<file path="src/rtl/hit_detect_if.sv">
// hit_detect port bundle: fire request and positions in, kill/miss pulses and busy out.
// master drives the request side, slave is the detector.
interface hit_detect_if #(
    parameter int X_WIDTH = 10,
    parameter int Y_WIDTH = 10
);
    logic               fire;
    logic [X_WIDTH-1:0] cross_x;
    logic [Y_WIDTH-1:0] cross_y;
    logic [X_WIDTH-1:0] tgt1_x;
    logic [X_WIDTH-1:0] tgt2_x;
    logic [X_WIDTH-1:0] tgt3_x;
    logic [Y_WIDTH-1:0] tgt1_y;
    logic [Y_WIDTH-1:0] tgt2_y;
    logic [Y_WIDTH-1:0] tgt3_y;
    logic [2:0]         tgt_alive;
    logic               hit1;
    logic               hit2;
    logic               hit3;
    logic               miss;
    logic               busy;

    modport master (
        output fire, cross_x, cross_y,
        output tgt1_x, tgt2_x, tgt3_x,
        output tgt1_y, tgt2_y, tgt3_y,
        output tgt_alive,
        input  hit1, hit2, hit3, miss, busy
    );

    modport slave (
        input  fire, cross_x, cross_y,
        input  tgt1_x, tgt2_x, tgt3_x,
        input  tgt1_y, tgt2_y, tgt3_y,
        input  tgt_alive,
        output hit1, hit2, hit3, miss, busy
    );
endinterface

</file>
<file path="src/rtl/hit_detect.sv">
// Fire-to-hit converter: snapshot, per-target hit box test, serialized kill pulses, cooldown.
// Optional HIT_DETECT_FIRE_QUEUE_EN holds one fire request made while busy.
module hit_detect #(
    parameter int X_WIDTH         = 10,
    parameter int Y_WIDTH         = 10,
    parameter int HIT_RADIUS      = 16,
    parameter int COOLDOWN_CYCLES = 1_000_000,
    parameter int CNT_WIDTH       = 20
) (
    input  logic          clk,
    input  logic          rst,
    hit_detect_if.slave   io
);

    localparam logic [2:0] IDLE     = 3'd0;
    localparam logic [2:0] DIST     = 3'd1;
    localparam logic [2:0] CHECK1   = 3'd2;
    localparam logic [2:0] CHECK2   = 3'd3;
    localparam logic [2:0] CHECK3   = 3'd4;
    localparam logic [2:0] COOLDOWN = 3'd5;

    localparam int DW = ((X_WIDTH > Y_WIDTH) ? X_WIDTH : Y_WIDTH) + 1;
    localparam logic [DW-1:0]        RAD     = DW'(HIT_RADIUS);
    localparam logic [CNT_WIDTH-1:0] CD_LOAD = CNT_WIDTH'(COOLDOWN_CYCLES - 1);

    logic [2:0]                state;
    logic [2:0]                state_nxt;
    logic [CNT_WIDTH-1:0]      cnt;
    logic                      take;
    logic                      pend;
    logic                      cd_done;

    logic [X_WIDTH-1:0]        cx_q;
    logic [Y_WIDTH-1:0]        cy_q;
    logic [2:0][X_WIDTH-1:0]   tx_q;
    logic [2:0][Y_WIDTH-1:0]   ty_q;
    logic [2:0]                alive_q;
    logic [2:0][DW-1:0]        dx_q;
    logic [2:0][DW-1:0]        dy_q;
    logic [2:0]                m;
    logic                      any_q;

    logic hit1_q, hit2_q, hit3_q, miss_q, busy_q;

    // Operands are zero-extended so the sign bit of the difference is the MSB.
    function automatic logic [DW-1:0] absd(input logic [DW-1:0] a, input logic [DW-1:0] b);
        logic [DW-1:0] d;
        d = a - b;
        return d[DW-1] ? (~d + 1'b1) : d;
    endfunction

`ifdef HIT_DETECT_FIRE_QUEUE_EN
    logic fire_q;
    logic pending;

    always_ff @(posedge clk) begin
        if (!rst) begin
            fire_q  <= 1'b0;
            pending <= 1'b0;
        end else begin
            fire_q <= io.fire;
            if (take)
                pending <= 1'b0;
            else if (io.fire && !fire_q && busy_q)
                pending <= 1'b1;
        end
    end

    assign pend = pending;
`else
    assign pend = 1'b0;
`endif

    assign cd_done = (state == COOLDOWN) && (cnt == '0);

    always_comb begin
        take = 1'b0;
        unique case (1'b1)
            state == IDLE: take = io.fire | pend;
            cd_done:       take = io.fire | pend;
            default:       take = 1'b0;
        endcase
    end

    always_comb begin
        state_nxt = state;
        unique case (1'b1)
            state == IDLE:     state_nxt = take ? DIST : IDLE;
            state == DIST:     state_nxt = CHECK1;
            state == CHECK1:   state_nxt = CHECK2;
            state == CHECK2:   state_nxt = CHECK3;
            state == CHECK3:   state_nxt = COOLDOWN;
            state == COOLDOWN: state_nxt = cd_done ? (take ? DIST : IDLE) : COOLDOWN;
            default:           state_nxt = IDLE;
        endcase
    end

    always_comb begin
        m = '0;
        for (int k = 0; k < 3; k++)
            m[k] = alive_q[k] && (dx_q[k] <= RAD) && (dy_q[k] <= RAD);
    end

    always_ff @(posedge clk) begin
        if (!rst) begin
            state   <= IDLE;
            cnt     <= '0;
            cx_q    <= '0;
            cy_q    <= '0;
            tx_q    <= '0;
            ty_q    <= '0;
            alive_q <= '0;
            dx_q    <= '0;
            dy_q    <= '0;
            any_q   <= 1'b0;
            hit1_q  <= 1'b0;
            hit2_q  <= 1'b0;
            hit3_q  <= 1'b0;
            miss_q  <= 1'b0;
            busy_q  <= 1'b0;
        end else begin
            state  <= state_nxt;
            busy_q <= (state_nxt != IDLE);
            hit1_q <= 1'b0;
            hit2_q <= 1'b0;
            hit3_q <= 1'b0;
            miss_q <= 1'b0;
            if (take) begin
                cx_q    <= io.cross_x;
                cy_q    <= io.cross_y;
                tx_q    <= {io.tgt3_x, io.tgt2_x, io.tgt1_x};
                ty_q    <= {io.tgt3_y, io.tgt2_y, io.tgt1_y};
                alive_q <= io.tgt_alive;
            end
            unique case (1'b1)
                state == DIST: begin
                    for (int k = 0; k < 3; k++) begin
                        dx_q[k] <= absd(DW'(cx_q), DW'(tx_q[k]));
                        dy_q[k] <= absd(DW'(cy_q), DW'(ty_q[k]));
                    end
                end
                state == CHECK1: begin
                    hit1_q <= m[0];
                    any_q  <= m[0];
                end
                state == CHECK2: begin
                    hit2_q <= m[1];
                    any_q  <= any_q | m[1];
                end
                state == CHECK3: begin
                    hit3_q <= m[2];
                    miss_q <= !(any_q | m[2]);
                    cnt    <= CD_LOAD;
                end
                state == COOLDOWN: begin
                    if (!cd_done)
                        cnt <= cnt - 1'b1;
                end
                default: ;
            endcase
        end
    end

    assign io.hit1 = hit1_q;
    assign io.hit2 = hit2_q;
    assign io.hit3 = hit3_q;
    assign io.miss = miss_q;
    assign io.busy = busy_q;

endmodule

</file>
<file path="src/flat_wrapper.sv">
// flat-port wrapper written by rule: the top's interface ports become plain ports
module hit_detect_flat 
#(
    parameter int X_WIDTH         = 10,
    parameter int Y_WIDTH         = 10,
    parameter int HIT_RADIUS      = 16,
    parameter int COOLDOWN_CYCLES = 1_000_000,
    parameter int CNT_WIDTH       = 20
)
  (clk, rst, io_fire, io_cross_x, io_cross_y, io_tgt1_x, io_tgt2_x, io_tgt3_x, io_tgt1_y, io_tgt2_y, io_tgt3_y, io_tgt_alive, io_hit1, io_hit2, io_hit3, io_miss, io_busy);
  hit_detect_if #(.X_WIDTH(X_WIDTH), .Y_WIDTH(Y_WIDTH)) io_i ();
  input  logic clk;
  input  logic rst;
  input wire logic [$bits(io_i.fire)-1:0] io_fire;
  input wire logic [$bits(io_i.cross_x)-1:0] io_cross_x;
  input wire logic [$bits(io_i.cross_y)-1:0] io_cross_y;
  input wire logic [$bits(io_i.tgt1_x)-1:0] io_tgt1_x;
  input wire logic [$bits(io_i.tgt2_x)-1:0] io_tgt2_x;
  input wire logic [$bits(io_i.tgt3_x)-1:0] io_tgt3_x;
  input wire logic [$bits(io_i.tgt1_y)-1:0] io_tgt1_y;
  input wire logic [$bits(io_i.tgt2_y)-1:0] io_tgt2_y;
  input wire logic [$bits(io_i.tgt3_y)-1:0] io_tgt3_y;
  input wire logic [$bits(io_i.tgt_alive)-1:0] io_tgt_alive;
  output wire logic [$bits(io_i.hit1)-1:0] io_hit1;
  output wire logic [$bits(io_i.hit2)-1:0] io_hit2;
  output wire logic [$bits(io_i.hit3)-1:0] io_hit3;
  output wire logic [$bits(io_i.miss)-1:0] io_miss;
  output wire logic [$bits(io_i.busy)-1:0] io_busy;
  assign io_i.fire = io_fire;
  assign io_i.cross_x = io_cross_x;
  assign io_i.cross_y = io_cross_y;
  assign io_i.tgt1_x = io_tgt1_x;
  assign io_i.tgt2_x = io_tgt2_x;
  assign io_i.tgt3_x = io_tgt3_x;
  assign io_i.tgt1_y = io_tgt1_y;
  assign io_i.tgt2_y = io_tgt2_y;
  assign io_i.tgt3_y = io_tgt3_y;
  assign io_i.tgt_alive = io_tgt_alive;
  assign io_hit1 = io_i.hit1;
  assign io_hit2 = io_i.hit2;
  assign io_hit3 = io_i.hit3;
  assign io_miss = io_i.miss;
  assign io_busy = io_i.busy;
  hit_detect #(.X_WIDTH(X_WIDTH), .Y_WIDTH(Y_WIDTH), .HIT_RADIUS(HIT_RADIUS), .COOLDOWN_CYCLES(COOLDOWN_CYCLES), .CNT_WIDTH(CNT_WIDTH)) u_core (.clk(clk), .rst(rst), .io(io_i));
endmodule
</file>
<file path="config.mk">
export PLATFORM = ihp-sg13g2
export DESIGN_NAME = hit_detect_flat
export DESIGN_NICKNAME = d
export VERILOG_FILES = /design/src/rtl/hit_detect_if.sv /design/src/rtl/hit_detect.sv /design/src/flat_wrapper.sv
export SDC_FILE = /design/constraint.sdc
export NUM_CORES = 1
export LEC_CHECK = 0
export BUFFER_PORTS_ARGS = -buffer_cell sg13g2_buf_2
export CORE_MARGIN = 20
export CORE_UTILIZATION = 40
export CTS_CLUSTER_SIZE = 8
export DETAILED_ROUTE_END_ITERATION = 8
export PLACE_DENSITY_LB_ADDON = 0.25
export REMOVE_ABC_BUFFERS = 1
export SLEW_MARGIN = 5
export SYNTH_ARGS = -nofsm -noshare
export SYNTH_HDL_FRONTEND = slang
export SYNTH_SLANG_ARGS = --single-unit
</file>
<file path="constraint.sdc">
create_clock -name clk -period 1.8 [get_ports clk]
set_input_delay 0.27 -clock clk [delete_from_list [all_inputs] [get_ports clk]]
set_output_delay 0.27 -clock clk [all_outputs]
set_load 0.01 [all_outputs]
</file>
<file path="ihp-sg13g2_excerpts/config.mk">
# From ihp-sg13g2/config.mk (excerpt)
# The design's config.mk overrides what is set with ?=.
export DONT_USE_CELLS += \
sg13g2_lgcp_1 \
sg13g2_sighold \
sg13g2_slgcp_1 \
sg13g2_dfrbp_2
export IO_PLACER_V ?= Metal2
export IO_PLACER_H ?= Metal3
export MIN_ROUTING_LAYER    ?= Metal2
export MAX_ROUTING_LAYER    ?= Metal5
</file>
<file path="ihp-sg13g2_excerpts/tech.lef">
# From ihp-sg13g2/lef/sg13g2_tech.lef (excerpt)
LAYER Metal1
  TYPE ROUTING ;
  DIRECTION HORIZONTAL ;
  PITCH 0.42 ;
  WIDTH 0.16 ;
END Metal1
LAYER Metal2
  TYPE ROUTING ;
  DIRECTION VERTICAL ;
  PITCH 0.48 ;
  WIDTH 0.20 ;
END Metal2
LAYER Metal3
  TYPE ROUTING ;
  DIRECTION HORIZONTAL ;
  PITCH 0.42 ;
  WIDTH 0.20 ;
END Metal3
LAYER Metal4
  TYPE ROUTING ;
  DIRECTION VERTICAL ;
  PITCH 0.48 ;
  WIDTH 0.20 ;
END Metal4
LAYER Metal5
  TYPE ROUTING ;
  DIRECTION HORIZONTAL ;
  PITCH 0.42 ;
  WIDTH 0.20 ;
END Metal5
# From ihp-sg13g2/lef/sg13g2_stdcell.lef (excerpt)
SITE CoreSite
  CLASS CORE ;
  SIZE 0.48 BY 3.78 ;
END CoreSite
</file>
<file path="ihp-sg13g2_excerpts/setRC.tcl">
# From ihp-sg13g2/setRC.tcl (excerpt)
# kohm/um and pF/um, for estimates until the routed wires are extracted.
set_layer_rc -layer Metal2 -resistance 2.53519E-03 -capacitance 1.69121E-04
set_layer_rc -layer Metal3 -resistance 1.54329E-03 -capacitance 1.82832E-04
set_layer_rc -layer Metal4 -resistance 6.31424E-04 -capacitance 1.66454E-04
set_layer_rc -layer Metal5 -resistance 6.84051E-04 -capacitance 8.57431E-05
set_wire_rc -signal -resistance 2.07259E-03 -capacitance 1.73072E-04
set_wire_rc -clock -resistance 2.48603E-03 -capacitance 1.44812E-04
</file>
<file path="ihp-sg13g2_excerpts/cells.lib">
/* Excerpt of the cell library that the flow read, with its values unchanged. It holds, for a
   selection of cell families, the type with the most instances after synthesis of the first run.
   Some cells of the worst setup path after synthesis of the first run are included. Delay tables
   are given for some arcs of that path, cut to the rows and columns near its slews and loads. Other
   cells, attributes and tables are omitted. */
/* ihp-sg13g2/lib/sg13g2_stdcell_typ_1p20V_25C.lib */
library (sg13g2_stdcell_typ_1p20V_25C) {
  delay_model : table_lookup;
  capacitive_load_unit (1,pf);
  leakage_power_unit : "1pW";
  time_unit : "1ns";
  voltage_unit : "1V";
  input_threshold_pct_fall : 50;
  input_threshold_pct_rise : 50;
  nom_temperature : 25;
  nom_voltage : 1.2;
  output_threshold_pct_fall : 50;
  output_threshold_pct_rise : 50;
  slew_lower_threshold_pct_fall : 20;
  slew_lower_threshold_pct_rise : 20;
  slew_upper_threshold_pct_fall : 80;
  slew_upper_threshold_pct_rise : 80;
  operating_conditions (sg13g2_stdcell_typ_1p20V_25C) {
    process : 1;
    temperature : 25;
    voltage : 1.2;
  }
  lu_table_template (TIMING_DELAY_7x7ds1) {
    variable_1 : input_net_transition;
    variable_2 : total_output_net_capacitance;
  }
  cell (sg13g2_and2_1) {
    area : 9.072;
    cell_leakage_power : 137.61;
    pin (X) {
      direction : "output";
      function : "(A*B)";
      timing () {
        related_pin : "B";
        timing_sense : positive_unate;
        timing_type : combinational;
        cell_rise (TIMING_DELAY_7x7ds1) {
          index_1 ("0.0186, 0.0966, 0.174");
          index_2 ("0.001, 0.0234");
          values ( \
            "0.0708644, 0.139707", \
            "0.101782, 0.171414", \
            "0.12286, 0.19369" \
          );
        }
      }
    }
    pin (A) {
      direction : "input";
      capacitance : 0.00254256;
    }
    pin (B) {
      direction : "input";
      capacitance : 0.00253612;
    }
  }
  cell (sg13g2_buf_1) {
    area : 7.2576;
    cell_leakage_power : 110.317;
    pin (X) {
      direction : "output";
      function : "A";
    }
    pin (A) {
      direction : "input";
      capacitance : 0.00226339;
    }
  }
  cell (sg13g2_buf_4) {
    area : 14.5152;
    pin (X) {
      direction : "output";
      function : "A";
      timing () {
        related_pin : "A";
        timing_sense : positive_unate;
        timing_type : combinational;
        cell_fall (TIMING_DELAY_7x7ds1) {
          index_1 ("0.0186, 0.0966, 0.174");
          index_2 ("0.001, 0.0936");
          values ( \
            "0.0624446, 0.126646", \
            "0.0998451, 0.165055", \
            "0.124525, 0.191821" \
          );
        }
      }
    }
    pin (A) {
      direction : "input";
      capacitance : 0.00370215;
    }
  }
  cell (sg13g2_dfrbpq_1) {
    area : 48.9888;
    cell_leakage_power : 510.516;
    pin (Q) {
      direction : "output";
      function : "IQ";
      timing () {
        related_pin : "CLK";
        timing_sense : non_unate;
        timing_type : rising_edge;
        cell_fall (TIMING_DELAY_7x7ds1) {
          index_1 ("0.0186, 0.0966");
          index_2 ("0.001, 0.0234");
          values ( \
            "0.154285, 0.209118", \
            "0.191894, 0.246853" \
          );
        }
      }
    }
    pin (CLK) {
      direction : "input";
      capacitance : 0.00276968;
    }
    pin (D) {
      direction : "input";
      capacitance : 0.00141962;
    }
    pin (RESET_B) {
      direction : "input";
      capacitance : 0.00508666;
    }
    ff (IQ,IQN) {
      clear : "RESET_B'";
      clocked_on : "CLK";
      next_state : "D";
    }
  }
  cell (sg13g2_nand4_1) {
    area : 10.8864;
    pin (Y) {
      direction : "output";
      function : "!(A*B*C*D)";
      timing () {
        related_pin : "C";
        timing_sense : negative_unate;
        timing_type : combinational;
        cell_fall (TIMING_DELAY_7x7ds1) {
          index_1 ("0.174, 0.3294, 0.6408");
          index_2 ("0.001, 0.0234");
          values ( \
            "0.122763, 0.31317", \
            "0.149237, 0.359991", \
            "0.184844, 0.43981" \
          );
        }
      }
    }
    pin (A) {
      direction : "input";
      capacitance : 0.00287103;
    }
    pin (B) {
      direction : "input";
      capacitance : 0.00301034;
    }
    pin (C) {
      direction : "input";
      capacitance : 0.00302907;
    }
    pin (D) {
      direction : "input";
      capacitance : 0.00299934;
    }
  }
  cell (sg13g2_nor2_1) {
    area : 7.2576;
    cell_leakage_power : 82.9235;
    pin (Y) {
      direction : "output";
      function : "!(A+B)";
    }
    pin (A) {
      direction : "input";
      capacitance : 0.00304068;
    }
    pin (B) {
      direction : "input";
      capacitance : 0.00291906;
    }
  }
  cell (sg13g2_o21ai_1) {
    area : 9.072;
    cell_leakage_power : 126.64;
    pin (Y) {
      direction : "output";
      function : "!((A1+A2)*B1)";
      timing () {
        related_pin : "A2";
        timing_sense : negative_unate;
        timing_type : combinational;
        cell_fall (TIMING_DELAY_7x7ds1) {
          index_1 ("0.0186, 0.0966");
          index_2 ("0.001, 0.0234");
          values ( \
            "0.0393224, 0.133673", \
            "0.0625656, 0.168741" \
          );
        }
      }
    }
    pin (A1) {
      direction : "input";
      capacitance : 0.00337155;
    }
    pin (A2) {
      direction : "input";
      capacitance : 0.0033406;
    }
    pin (B1) {
      direction : "input";
      capacitance : 0.00320963;
    }
  }
  cell (sg13g2_or3_1) {
    area : 12.7008;
    pin (X) {
      direction : "output";
      function : "(A+B+C)";
      timing () {
        related_pin : "C";
        timing_sense : positive_unate;
        timing_type : combinational;
        cell_fall (TIMING_DELAY_7x7ds1) {
          index_1 ("0.0966, 0.174");
          index_2 ("0.001, 0.0234");
          values ( \
            "0.141305, 0.216676", \
            "0.164365, 0.241043" \
          );
        }
      }
    }
    pin (A) {
      direction : "input";
      capacitance : 0.00259423;
    }
    pin (B) {
      direction : "input";
      capacitance : 0.00252763;
    }
    pin (C) {
      direction : "input";
      capacitance : 0.00240308;
    }
  }
}
</file>
* Use of the excerpt's cells after synthesis of the first run *
cells by type
  cell              number  area (um^2)
  dfrbpq_1          172     8426.1
  nor2_1            146     1059.6
  o21ai_1           140     1270.1
  buf_1             140     1016.1
  and2_1            116     1052.4
  or3_1             23      292.1
  nand4_1           21      228.6
  buf_4             16      232.2
  other types (25)  930     10366.5
  total             1704    23943.6

* Slew, load and delay along the worst setup path after synthesis of the first run *
No wires, ideal clock.

launch
  path type = flip-flop to flip-flop
  launch clock arrival = 0.0000 ns

arc by arc
  cell      pins      transitions   input transition (ns)  fanout  output load (pF)  arc delay (ns)
  dfrbpq_1  CLK -> Q  rise -> fall  0.0000                 1       0.0084            0.1635
  buf_8     A -> X    fall -> fall  0.0358                 6       0.0206            0.0782
  or4_1     A -> X    fall -> fall  0.0239                 1       0.0036            0.1980
  buf_4     A -> X    fall -> fall  0.0438                 5       0.0172            0.0858
  nor4_2    D -> Y    fall -> rise  0.0290                 6       0.0184            0.1708
  nand4_1   C -> Y    rise -> fall  0.2137                 2       0.0048            0.1627
  or3_1     C -> X    fall -> fall  0.1064                 1       0.0026            0.1495
  buf_2     A -> X    fall -> fall  0.0339                 4       0.0141            0.0858
  nor4_2    D -> Y    fall -> rise  0.0352                 3       0.0079            0.1091
  and2_1    B -> X    rise -> rise  0.1319                 1       0.0035            0.1193
  o21ai_1   A2 -> Y   rise -> fall  0.0312                 1       0.0036            0.0540
  buf_4     A -> X    fall -> fall  0.0494                 3       0.0238            0.0931
  buf_16    A -> X    fall -> fall  0.0339                 9       0.1072            0.0894
  buf_8     A -> X    fall -> fall  0.0362                 10      0.0500            0.0888
  mux2_1    S -> X    fall -> rise  0.0346                 1       0.0026            0.1273
  and2_1    B -> X    rise -> rise  0.0364                 1       0.0014            0.0792

end of the path
  arrival time = 1.8545 ns
  data required time = 1.6832 ns
  slack = -0.1713 ns

==> run_results.csv, run 1 <==
group,metric,value,unit
logic_synthesis,yosys_warnings,1,
logic_synthesis,postSynth.topFlopCell,"dfrbpq_1",
clock_network,cts_buffer_depth,3,
final_layout,seqCellArea,8450,um2
worst_setup_path,worstPathMaxFanout,2,
place,io_buffers,90,
grt,grt.busiest_layer,"Metal2",
worst_setup_path,crit_type,"reg -> reg",
final_layout,drive_above_1_share,0.156,
timing,finalSetupViolations,99,
power,ir_worst_vdd,9.86,mV
logic_synthesis,synth_xor_area_frac,0.0370,
final_layout,num_antenna_cells,0,
detailed_routing,drt_iter0_drc,665,
timing,fin_skew,0.00884,ns
grt,grtUsagemetal4,0.000695,
timing,worst_slew_pin_slew,0.346,ns
logic_synthesis,synth_comb_area_leader,"simple AND/OR/NAND/NOR gates",
final_layout,fillers,3488,
clock_network,root_buffer,"buf_8",
logic_synthesis,synth_compound_area_frac,0.138,
timing,finalCritPeriodShare,1.05,
place,place_ws,-0.202,ns
logic_synthesis,avgSynthCellArea,14.1,um2
grt,antenna_found_initial,0,
place,dp_hpwl,41400,um
final_layout,multi_input_comb_area,13900,um2
timing,tns,-4.70,ns
logic_synthesis,synth_simple_gate_area_share,0.299,
logic_synthesis,synthTopCellsByArea,"dfrbpq_1 (35%), mux2_1 (8.3%), o21ai_1 (5.3%)",
status,status,"finished, violations left",
logic_synthesis,synthMuxAreaShare,0.0826,
logic_synthesis,postSynthCellCount,1704,
grt,globalRoute.totalOverflow,0,
detailed_routing,antenna_left,0,
floorplan,die_w,285,um
power,p_per_area,463,nW/um2
floorplan,taps,0,
clock_network,cts_tree,"built",
detailed_routing,metal4WireLength,2070,um
hold_path,hp-class,"in -> reg",
detailed_routing,first_pass_iters,5,
logic_synthesis,ys_seq_area_frac,0.352,
detailed_routing,metal2_length,28100,um
logic_synthesis,netlist_area,23900,um2
detailed_routing,postRouteWirelength,53500,um
grt,grt_use_metal2,0.211,
timing,fin_hold_ws,0.146,ns
detailed_routing,drc_errors,0,
floorplan,core.rowCount,64,
detailed_routing,vias_per_cell,5.79,
logic_synthesis,synthDistinctLibCells,33,
logic_synthesis,ys_ff_latch,172,
status,violations,"max-fanout violations, negative setup slack",
timing,fin_crit,1.89,ns
floorplan,die_h,285,um
clock_network,clk_pin_slew,0.04,ns
hold_path,holdPathStages,3,
timing,setup_ws,-0.0904,ns
logic_synthesis,synth_top_area_frac,0.352,
clock_network,clock_sinks,172,
place,routabilityCongestion,0.493,
power,cellLeakagePower,1970,nW
clock_network,htree_levels,5,
timing,rsz0062_at_grt,"true",
timing,relSlewSlack,0.862,
grt,grt_pass1_wl,82700,um
detailed_routing,vias,13000,
timing,drv_fanout,1,
worst_setup_path,critPathArrivalTime,2.15,ns
timing,hold_viol_final,0,
final_layout,syn_to_final_growth,26.3,%
detailed_routing,wire_per_inst,23.9,um
clock_network,numCtsBuffers,49,
logic_synthesis,yosys.area.top_type,"dfrbpq_1",
grt,gr-usage-metal3,0.137,
job,maxCapViolations,0,
timing,timing.fmax,0.529,GHz
detailed_routing,wl_metal3,23300,um
final_layout,final_core_util,0.512,
grt,grt_pass1_vias,12900,
floorplan,initial_core_util,0.405,
worst_setup_path,required,2.06,ns
worst_setup_path,cp-start-kind,"flop",
timing,maxSlewViolCount,0,
floorplan,die-area,81000,um2
final_layout,nets,2317,
worst_setup_path,reg2reg_depth,19,
worst_setup_path,endpoint_kind,"flop",
clock_network,clk_latency,0.38,ns
grt,grt_use_total,0.0851,
floorplan,boundaryPins,91,
floorplan,core_area,59100,um2
grt,grt_max_degree,17,
-- power by group --
| group | switching, mW | internal, mW |
|---|---|---|
| clock | 1.37 | 2.66 |
| combinational | 2.07 | 2.04 |
| sequential | 0.200 | 5.65 |
-- state kept, by name, indices dropped and copies added, names as in the netlist --
register and count:
u_core.dx_q 30, u_core.dy_q 30, u_core.tx_q 30, u_core.ty_q 30, u_core.cnt 20, u_core.cx_q 10, u_core.cy_q 10, u_core.alive_q 3
u_core.state 3, u_core.any_q 1, u_core.io.busy 1, u_core.io.hit1 1, u_core.io.hit2 1, u_core.io.hit3 1, u_core.io.miss 1
-- per-layer routing --
| layer | vias to the layer above | share of wire |
|---|---|---|
| Metal3 | 364 | 0.44 |
| Metal5 | - | 0.00026 |
| Metal2 | 5741 | 0.53 |
| Metal4 | 2 | 0.039 |
| Metal1 | 6860 | - |
-- layout make-up --
type,instances,area share
Tie cell,172,0.0413
Inverter,53,0.0100
Sequential cell,172,0.280
Multi-Input combinational cell,1278,0.458
Clock buffer,49,0.0497
Timing Repair Buffer,505,0.159
Clock inverter,12,0.00216
-- cells by family (layout without fill, tap and decap cells) --
logic type / count (synthesis) / count (layout)
AND/OR/NAND/NOR: 783 / 783
AO/OA/AOI/OAI: 325 / 325
buffers and inverters: 253 / 619
flip-flops: 172 / 172
multiplexers: 109 / 109
XOR/XNOR: 61 / 61
other: 1 / 172
-- cells in the final DEF (no fill, tap or decap), types with 15 or more instances in the layout --
master	instances
nand4_1	21
nor4_2	17
or3_1	23
inv_1	61
dfrbpq_2	15
nand3b_1	19
buf_8	57
and2_1	114
a22oi_1	27
tiehi	172
nor2_1	136
nor3_1	40
buf_16	28
xor2_1	20
and3_1	16
a21oi_1	65
or4_1	15
buf_2	137
a221oi_1	35
mux2_1	108
or2_1	18
nand2_1	88
o21ai_1	140
dfrbpq_1	157
a21o_1	30
a21oi_2	26
nand2b_1	63
nand3_1	97
xnor2_1	41
nor2b_1	44
buf_1	325
nor3_2	17
-- synthesized netlist by cell type (6+ instances only) --
library cell  count
a22oi_1          27
xor2_1           20
or4_1            15
nand3b_1         19
nor2b_1          58
a221oi_1         35
nand2_1          95
and4_1            7
buf_4            16
nand4_1          21
and2_1          116
buf_16            6
inv_1            53
or2_1            18
and3_1           16
mux2_1          109
buf_2            36
nor4_2            6
nor4_1           20
nand2b_1         69
dfrbpq_1        172
nor2_1          146
o21ai_1         140
nand3_1          97
or3_1            23
buf_1           140
xnor2_1          41
nor3_1           55
a21o_1           32
a21oi_1          91
-- worst paths after layout --
path | to | slack (ns) | start
worst max register to register | u_core.cnt[17] | -0.09 | u_core.cnt[10]
worst min register to register | u_core.io.miss | 0.29 | u_core.any_q
worst max-delay path | u_core.cnt[17] | -0.09 | u_core.cnt[10]
worst min-delay path | u_core.cx_q[8] | 0.15 | io_cross_x[8]
-- what timing repair did --
item,CTS,global route
pin swaps,44,155
hold buffers,0,0
resized for setup,62,134
setup endpoints to repair,132,158
setup buffers,47,44
-- metrics by stage --
| step | cells | area (um2) | total power [mW] |
|---|---|---|---|
| after floorplan | 1675 | 23300 | 8.35 |
| after global placement | 2102 | 26800 | 9.35 |
| after detailed placement | 2102 | 26800 | 9.42 |
| after CTS | 2209 | 29200 | 13.7 |
| after global routing | 2241 | 30200 | 14.6 |
| final | 2241 | 30200 | 14.0 |
-- critical path, stage by stage, from the launching register on --
cell and delay [ns]:
dfrbpq_2 0.18, or4_1 0.21, nor4_2 0.13, nand4_1 0.16
buf_1 0.10, buf_1 0.07, buf_1 0.07, buf_1 0.06
buf_1 0.06, buf_1 0.06, buf_1 0.07, buf_1 0.06
buf_1 0.06, buf_1 0.07, buf_1 0.06, buf_1 0.06
buf_1 0.06, or3_1 0.12, a22oi_1 0.07, nor2_1 0.04
(Power assumes the default switching activity.)
==> run 2, diff against run 1 <==
--- a/config.mk
+++ b/config.mk
@@ -6,6 +6,8 @@
 export NUM_CORES = 1
 export LEC_CHECK = 0
 export BUFFER_PORTS_ARGS = -buffer_cell sg13g2_buf_2
+export CELL_PAD_IN_SITES_DETAIL_PLACEMENT = 0
+export CELL_PAD_IN_SITES_GLOBAL_PLACEMENT = 1
 export CORE_MARGIN = 20
 export CORE_UTILIZATION = 40
 export CTS_CLUSTER_SIZE = 8
==> run 2 against run 1 <==
The flow still finishes with violations (max-fanout violations, negative setup slack). Hold slack better by 0.0028 ns. Global-route usage up 0.19 points. Critical path type unchanged. Flip-flop and latch count is the same.
==> run_results.csv, run 2 (synthesized netlist as in run 1, its figures left out) <==
group,metric,value,unit
worst_setup_path,critPathArrivalTime,2.21,ns
hold_path,hp-class,"in -> reg",
final_layout,syn_to_final_growth,25.4,%
place,place_ws,-0.190,ns
power,ir_worst_vdd,10.1,mV
detailed_routing,wire_per_inst,24.1,um
timing,finalCritPeriodShare,1.08,
timing,timing.fmax,0.512,GHz
floorplan,boundaryPins,91,
detailed_routing,vias,12600,
worst_setup_path,path_buf_inv,2,
timing,maxSlewViolCount,0,
detailed_routing,drt_iter0_drc,565,
final_layout,final_common_cell,"buf_1",
floorplan,die-area,81000,um2
clock_network,htree_levels,5,
final_layout,final_core_util,0.508,
worst_setup_path,slowest_delay,0.23,ns
worst_setup_path,cp-start-kind,"flop",
place,io_buffers,90,
floorplan,core_area,59100,um2
final_layout,final_cell_mix,"buf_1 (336), tiehi (172), dfrbpq_1 (163)",
worst_setup_path,critPathTopFamily,"simple AND/OR/NAND/NOR gates",
clock_network,root_buffer,"buf_8",
detailed_routing,vias_per_cell,5.61,
grt,grt_use_total,0.0871,
final_layout,drive_above_1_share,0.148,
timing,relSlewSlack,0.846,
timing,finalSetupViolations,117,
status,status,"finished, violations left",
timing,fin_skew,0.00816,ns
clock_network,numCtsBuffers,49,
clock_network,cts_tree,"built",
worst_setup_path,crit_chain,"or4_1 -> nor4_2 -> nand4_1 -> or3_1 -> nor4_2 -> and2_1 -> o21ai_1 -> buf_8 -> buf_4 -> mux2_1 -> and2_1",
grt,antenna_found_initial,0,
timing,drv_fanout,1,
clock_network,clk_latency,0.38,ns
detailed_routing,antenna_left,0,
detailed_routing,first_pass_iters,5,
timing,worst_slew_pin_slew,0.387,ns
power,p_total,14.0,mW
power,p_per_area,465,nW/um2
power,cellLeakagePower,1970,nW
timing,fin_crit,1.95,ns
floorplan,die_h,285,um
clock_network,clock_sinks,172,
grt,grt_pass1_vias,13000,
final_layout,nets,2327,
worst_setup_path,crit_type,"reg -> reg",
floorplan,initial_core_util,0.405,
grt,grt_pass1_wl,84100,um
clock_network,cts_hold_buffers,0,
grt,grt_max_degree,17,
place,routabilityCongestion,0.484,
place,dp_hpwl,42000,um
floorplan,taps,0,
timing,hold_viol_final,0,
detailed_routing,drc_errors,0,
floorplan,core.rowCount,64,
final_layout,fillers,3576,
grt,globalRoute.totalOverflow,0,
worst_setup_path,worstPathMaxFanout,7,
status,violations,"max-fanout violations, negative setup slack",
final_layout,num_antenna_cells,0,
detailed_routing,postRouteWirelength,54300,um
floorplan,die_w,285,um
clock_network,cts_buffer_depth,3,
worst_setup_path,required,2.06,ns
job,maxCapViolations,0,
worst_setup_path,slowest_stage,"or4_1",
clock_network,clk_pin_slew,0.03,ns
timing,setup_ws,-0.152,ns
timing,fin_hold_ws,0.148,ns
timing,rsz0062_at_grt,"true",
worst_setup_path,endpoint_kind,"flop",
## run 2: cell types whose count changed in the layout (fill, tap and decap cells not counted), sizes merged
cell	change
buf	+10
## run 2: tightest hold or removal path, cell delays in order
cell    delay (ns)
buf_2         0.06
mux2_1        0.10
and2_1        0.07
## run 2: layout make-up
class / instances / area (um2) / area share
Clock inverter: 12 / 65.3 / 0.00218
Multi-Input combinational cell: 1278 / 13800 / 0.461
Clock buffer: 49 / 1500 / 0.0501
Timing Repair Buffer: 515 / 4640 / 0.154
Tie cell: 172 / 1250 / 0.0416
Inverter: 53 / 290 / 0.00967
Sequential cell: 172 / 8440 / 0.281
## run 2: what timing repair did
item                                   in CTS  in global routing
resized for setup                          78                 84
setup buffers                              50                 46
pin swaps                                  83                117
setup endpoints to repair                 133                157
endpoints found under the hold margin       0                  0
## run 2: final timing paths
kind	start	to	slack [ns]	cells after the start
max reg2reg	u_core.cnt[3]	u_core.ty_q[9]	-0.15	11
min reg2reg	u_core.any_q	u_core.io.miss	0.28	1
max	u_core.cnt[3]	u_core.ty_q[9]	-0.15	11
min	io_tgt1_y[3]	u_core.ty_q[3]	0.15	3
## run 2: metal layers
layer	share of wire	wire (um)	up-vias	GRT usage
Metal1	-	-	6869	-
Metal2	0.53	28800	5537	0.210
Metal3	0.44	24200	232	0.144
Metal4	0.025	1330	0	0.00171
Metal5	0	0	-	0
## run 2: metrics by stage
stage	setup TNS, ns	cell area (um2)	std cells
after floorplan	-277.35	23300	1675
after global placement	-14.62	26900	2110
after detailed placement	-16.04	26900	2110
after CTS	-9.50	29400	2219
after global routing	-31.76	30000	2251
final	-11.37	30000	2251
## run 2: power by group
group          internal, mW  switching, mW  total (mW)
logic                  2.01           2.07        4.08
clock network          2.66           1.38        4.05
registers              5.65          0.195        5.84
total                  10.3           3.65        14.0
==> run 3, diff against run 2 <==
--- a/config.mk
+++ b/config.mk
@@ -13,6 +13,7 @@
 export CTS_CLUSTER_SIZE = 8
 export DETAILED_ROUTE_END_ITERATION = 8
 export PLACE_DENSITY_LB_ADDON = 0.25
+export RECOVER_POWER = 25
 export REMOVE_ABC_BUFFERS = 1
 export SLEW_MARGIN = 5
 export SYNTH_ARGS = -nofsm -noshare
==> run 3 against run 2 <==
Via count about the same. Largest cell class unchanged. Setup slack better by 0.0012 ns. The flow still finishes with violations (max-fanout violations, negative setup slack). Critical endpoint unchanged. Register-to-register slack about the same. Highest routed layer unchanged.
==> run_results.csv, run 3 (synthesized netlist as in run 1, its figures left out) <==
group,metric,value,unit
final_layout,final_cell_mix,"buf_1 (341), tiehi (172), dfrbpq_1 (163)",
detailed_routing,antenna_left,0,
place,io_buffers,90,
grt,grt_max_degree,17,
timing,rsz0062_at_grt,"true",
floorplan,initial_core_util,0.405,
detailed_routing,wl_metal3,24200,um
worst_setup_path,worstPathMaxFanout,7,
floorplan,boundaryPins,91,
final_layout,final_core_util,0.508,
clock_network,cts_tree,"built",
timing,fin_skew,0.00829,ns
timing,relSlewSlack,0.846,
final_layout,fin_cells,2251,
worst_setup_path,cp-start-kind,"flop",
detailed_routing,metal4WireLength,1280,um
floorplan,taps,0,
grt,grt_use_total,0.0871,
place,dp_hpwl,42000,um
detailed_routing,wire_per_inst,24.1,um
timing,finalCritPeriodShare,1.08,
power,cellLeakagePower,1960,nW
final_layout,drive_above_1_share,0.146,
floorplan,die_h,285,um
power,p_per_area,466,nW/um2
grt,grt_pass1_wl,84100,um
grt,grt_pass1_vias,13000,
timing,finalSetupViolations,119,
timing,maxSlewViolCount,0,
hold_path,hp-class,"in -> reg",
final_layout,syn_to_final_growth,25.3,%
floorplan,core.rowCount,64,
power,ir_worst_vdd,10.1,mV
worst_setup_path,crit_type,"reg -> reg",
clock_network,htree_levels,5,
grt,globalRoute.totalOverflow,0,
detailed_routing,drt_iter0_drc,570,
detailed_routing,vias,12600,
place,dpl.cell_count,2110,
clock_network,cts_buffer_depth,3,
place,routabilityCongestion,0.484,
status,status,"finished, violations left",
final_layout,final_common_cell,"buf_1",
floorplan,die-area,81000,um2
detailed_routing,vias_per_cell,5.62,
worst_setup_path,endpoint_kind,"flop",
timing,fin_crit,1.95,ns
worst_setup_path,required,2.06,ns
clock_network,clk_latency,0.38,ns
timing,timing.fmax,0.513,GHz
final_layout,num_antenna_cells,0,
detailed_routing,postRouteWirelength,54300,um
final_layout,nets,2327,
detailed_routing,metal2_length,28900,um
clock_network,numCtsBuffers,49,
clock_network,clk_pin_slew,0.03,ns
timing,fin_hold_ws,0.148,ns
detailed_routing,drc_errors,0,
timing,setup_ws,-0.151,ns
clock_network,cts_hold_buffers,0,
floorplan,die_w,285,um
timing,hold_viol_final,0,
status,violations,"max-fanout violations, negative setup slack",
timing,tns,-11.39,ns
worst_setup_path,critPathArrivalTime,2.21,ns
clock_network,clock_sinks,172,
clock_network,root_buffer,"buf_8",
floorplan,core_area,59100,um2
detailed_routing,first_pass_iters,5,
grt,antenna_found_initial,0,
timing,drv_fanout,1,
timing,worst_slew_pin_slew,0.387,ns
job,maxCapViolations,0,
## run 3: repair_timing
item                       in CTS  in global routing
pin swaps                      83                117
setup endpoints to repair     133                157
gates resized for setup        78                 84
setup buffers                  50                 46
cloned                          0                  0
## run 3: worst max-delay path, stage by stage, from the launching register on
cell and delay (ns):
dfrbpq_2 0.19, or4_1 0.23, nor4_2 0.15, nand4_1 0.20
or3_1 0.19, nor4_2 0.13, and2_1 0.13, o21ai_1 0.13
buf_8 0.16, buf_4 0.11, mux2_1 0.14, and2_1 0.09
## run 3: per-layer routing
metal / global-route usage / part of all wire / vias up
Metal5: 0 / 0 / -
Metal4: 0.00171 / 0.023 / 0
Metal3: 0.144 / 0.45 / 217
Metal2: 0.210 / 0.53 / 5555
Metal1: - / - / 6871
## run 3: cell type report
class	instances	area, um2
inverters	53	290
flip-flops and latches	172	8440
tie cells	172	1250
clock inverters	12	65.3
fillers	3579	29100
repair buffers	515	4630
multi-input cells	1278	13800
clock buffers	49	1500
## run 3: power breakdown
group | internal [mW] | switching (mW)
sequential | 5.65 | 0.195
clock | 2.66 | 1.39
combinational | 2.01 | 2.07
## run 3: path summary, 6_finish.rpt
kind / from / end / slack [ns] / depth (start not counted)
setup / recovery: u_core.cnt[3] / u_core.ty_q[9] / -0.15 / 11
setup reg to reg: u_core.cnt[3] / u_core.ty_q[9] / -0.15 / 11
hold / removal: io_tgt1_y[3] / u_core.ty_q[3] / 0.15 / 3
hold reg to reg: u_core.any_q / u_core.io.miss / 0.28 / 1
## run 3: per-stage QoR
step	setup slack (ns)	cell area, um2	total power [mW]
2_1_floorplan	-2.64	23300	8.35
3_3_place_gp	-0.176	26900	9.39
3_5_place_dp	-0.190	26900	9.44
4_1_cts	-0.119	29400	13.8
5_1_grt	-0.294	30000	14.6
6_report	-0.151	30000	14.0
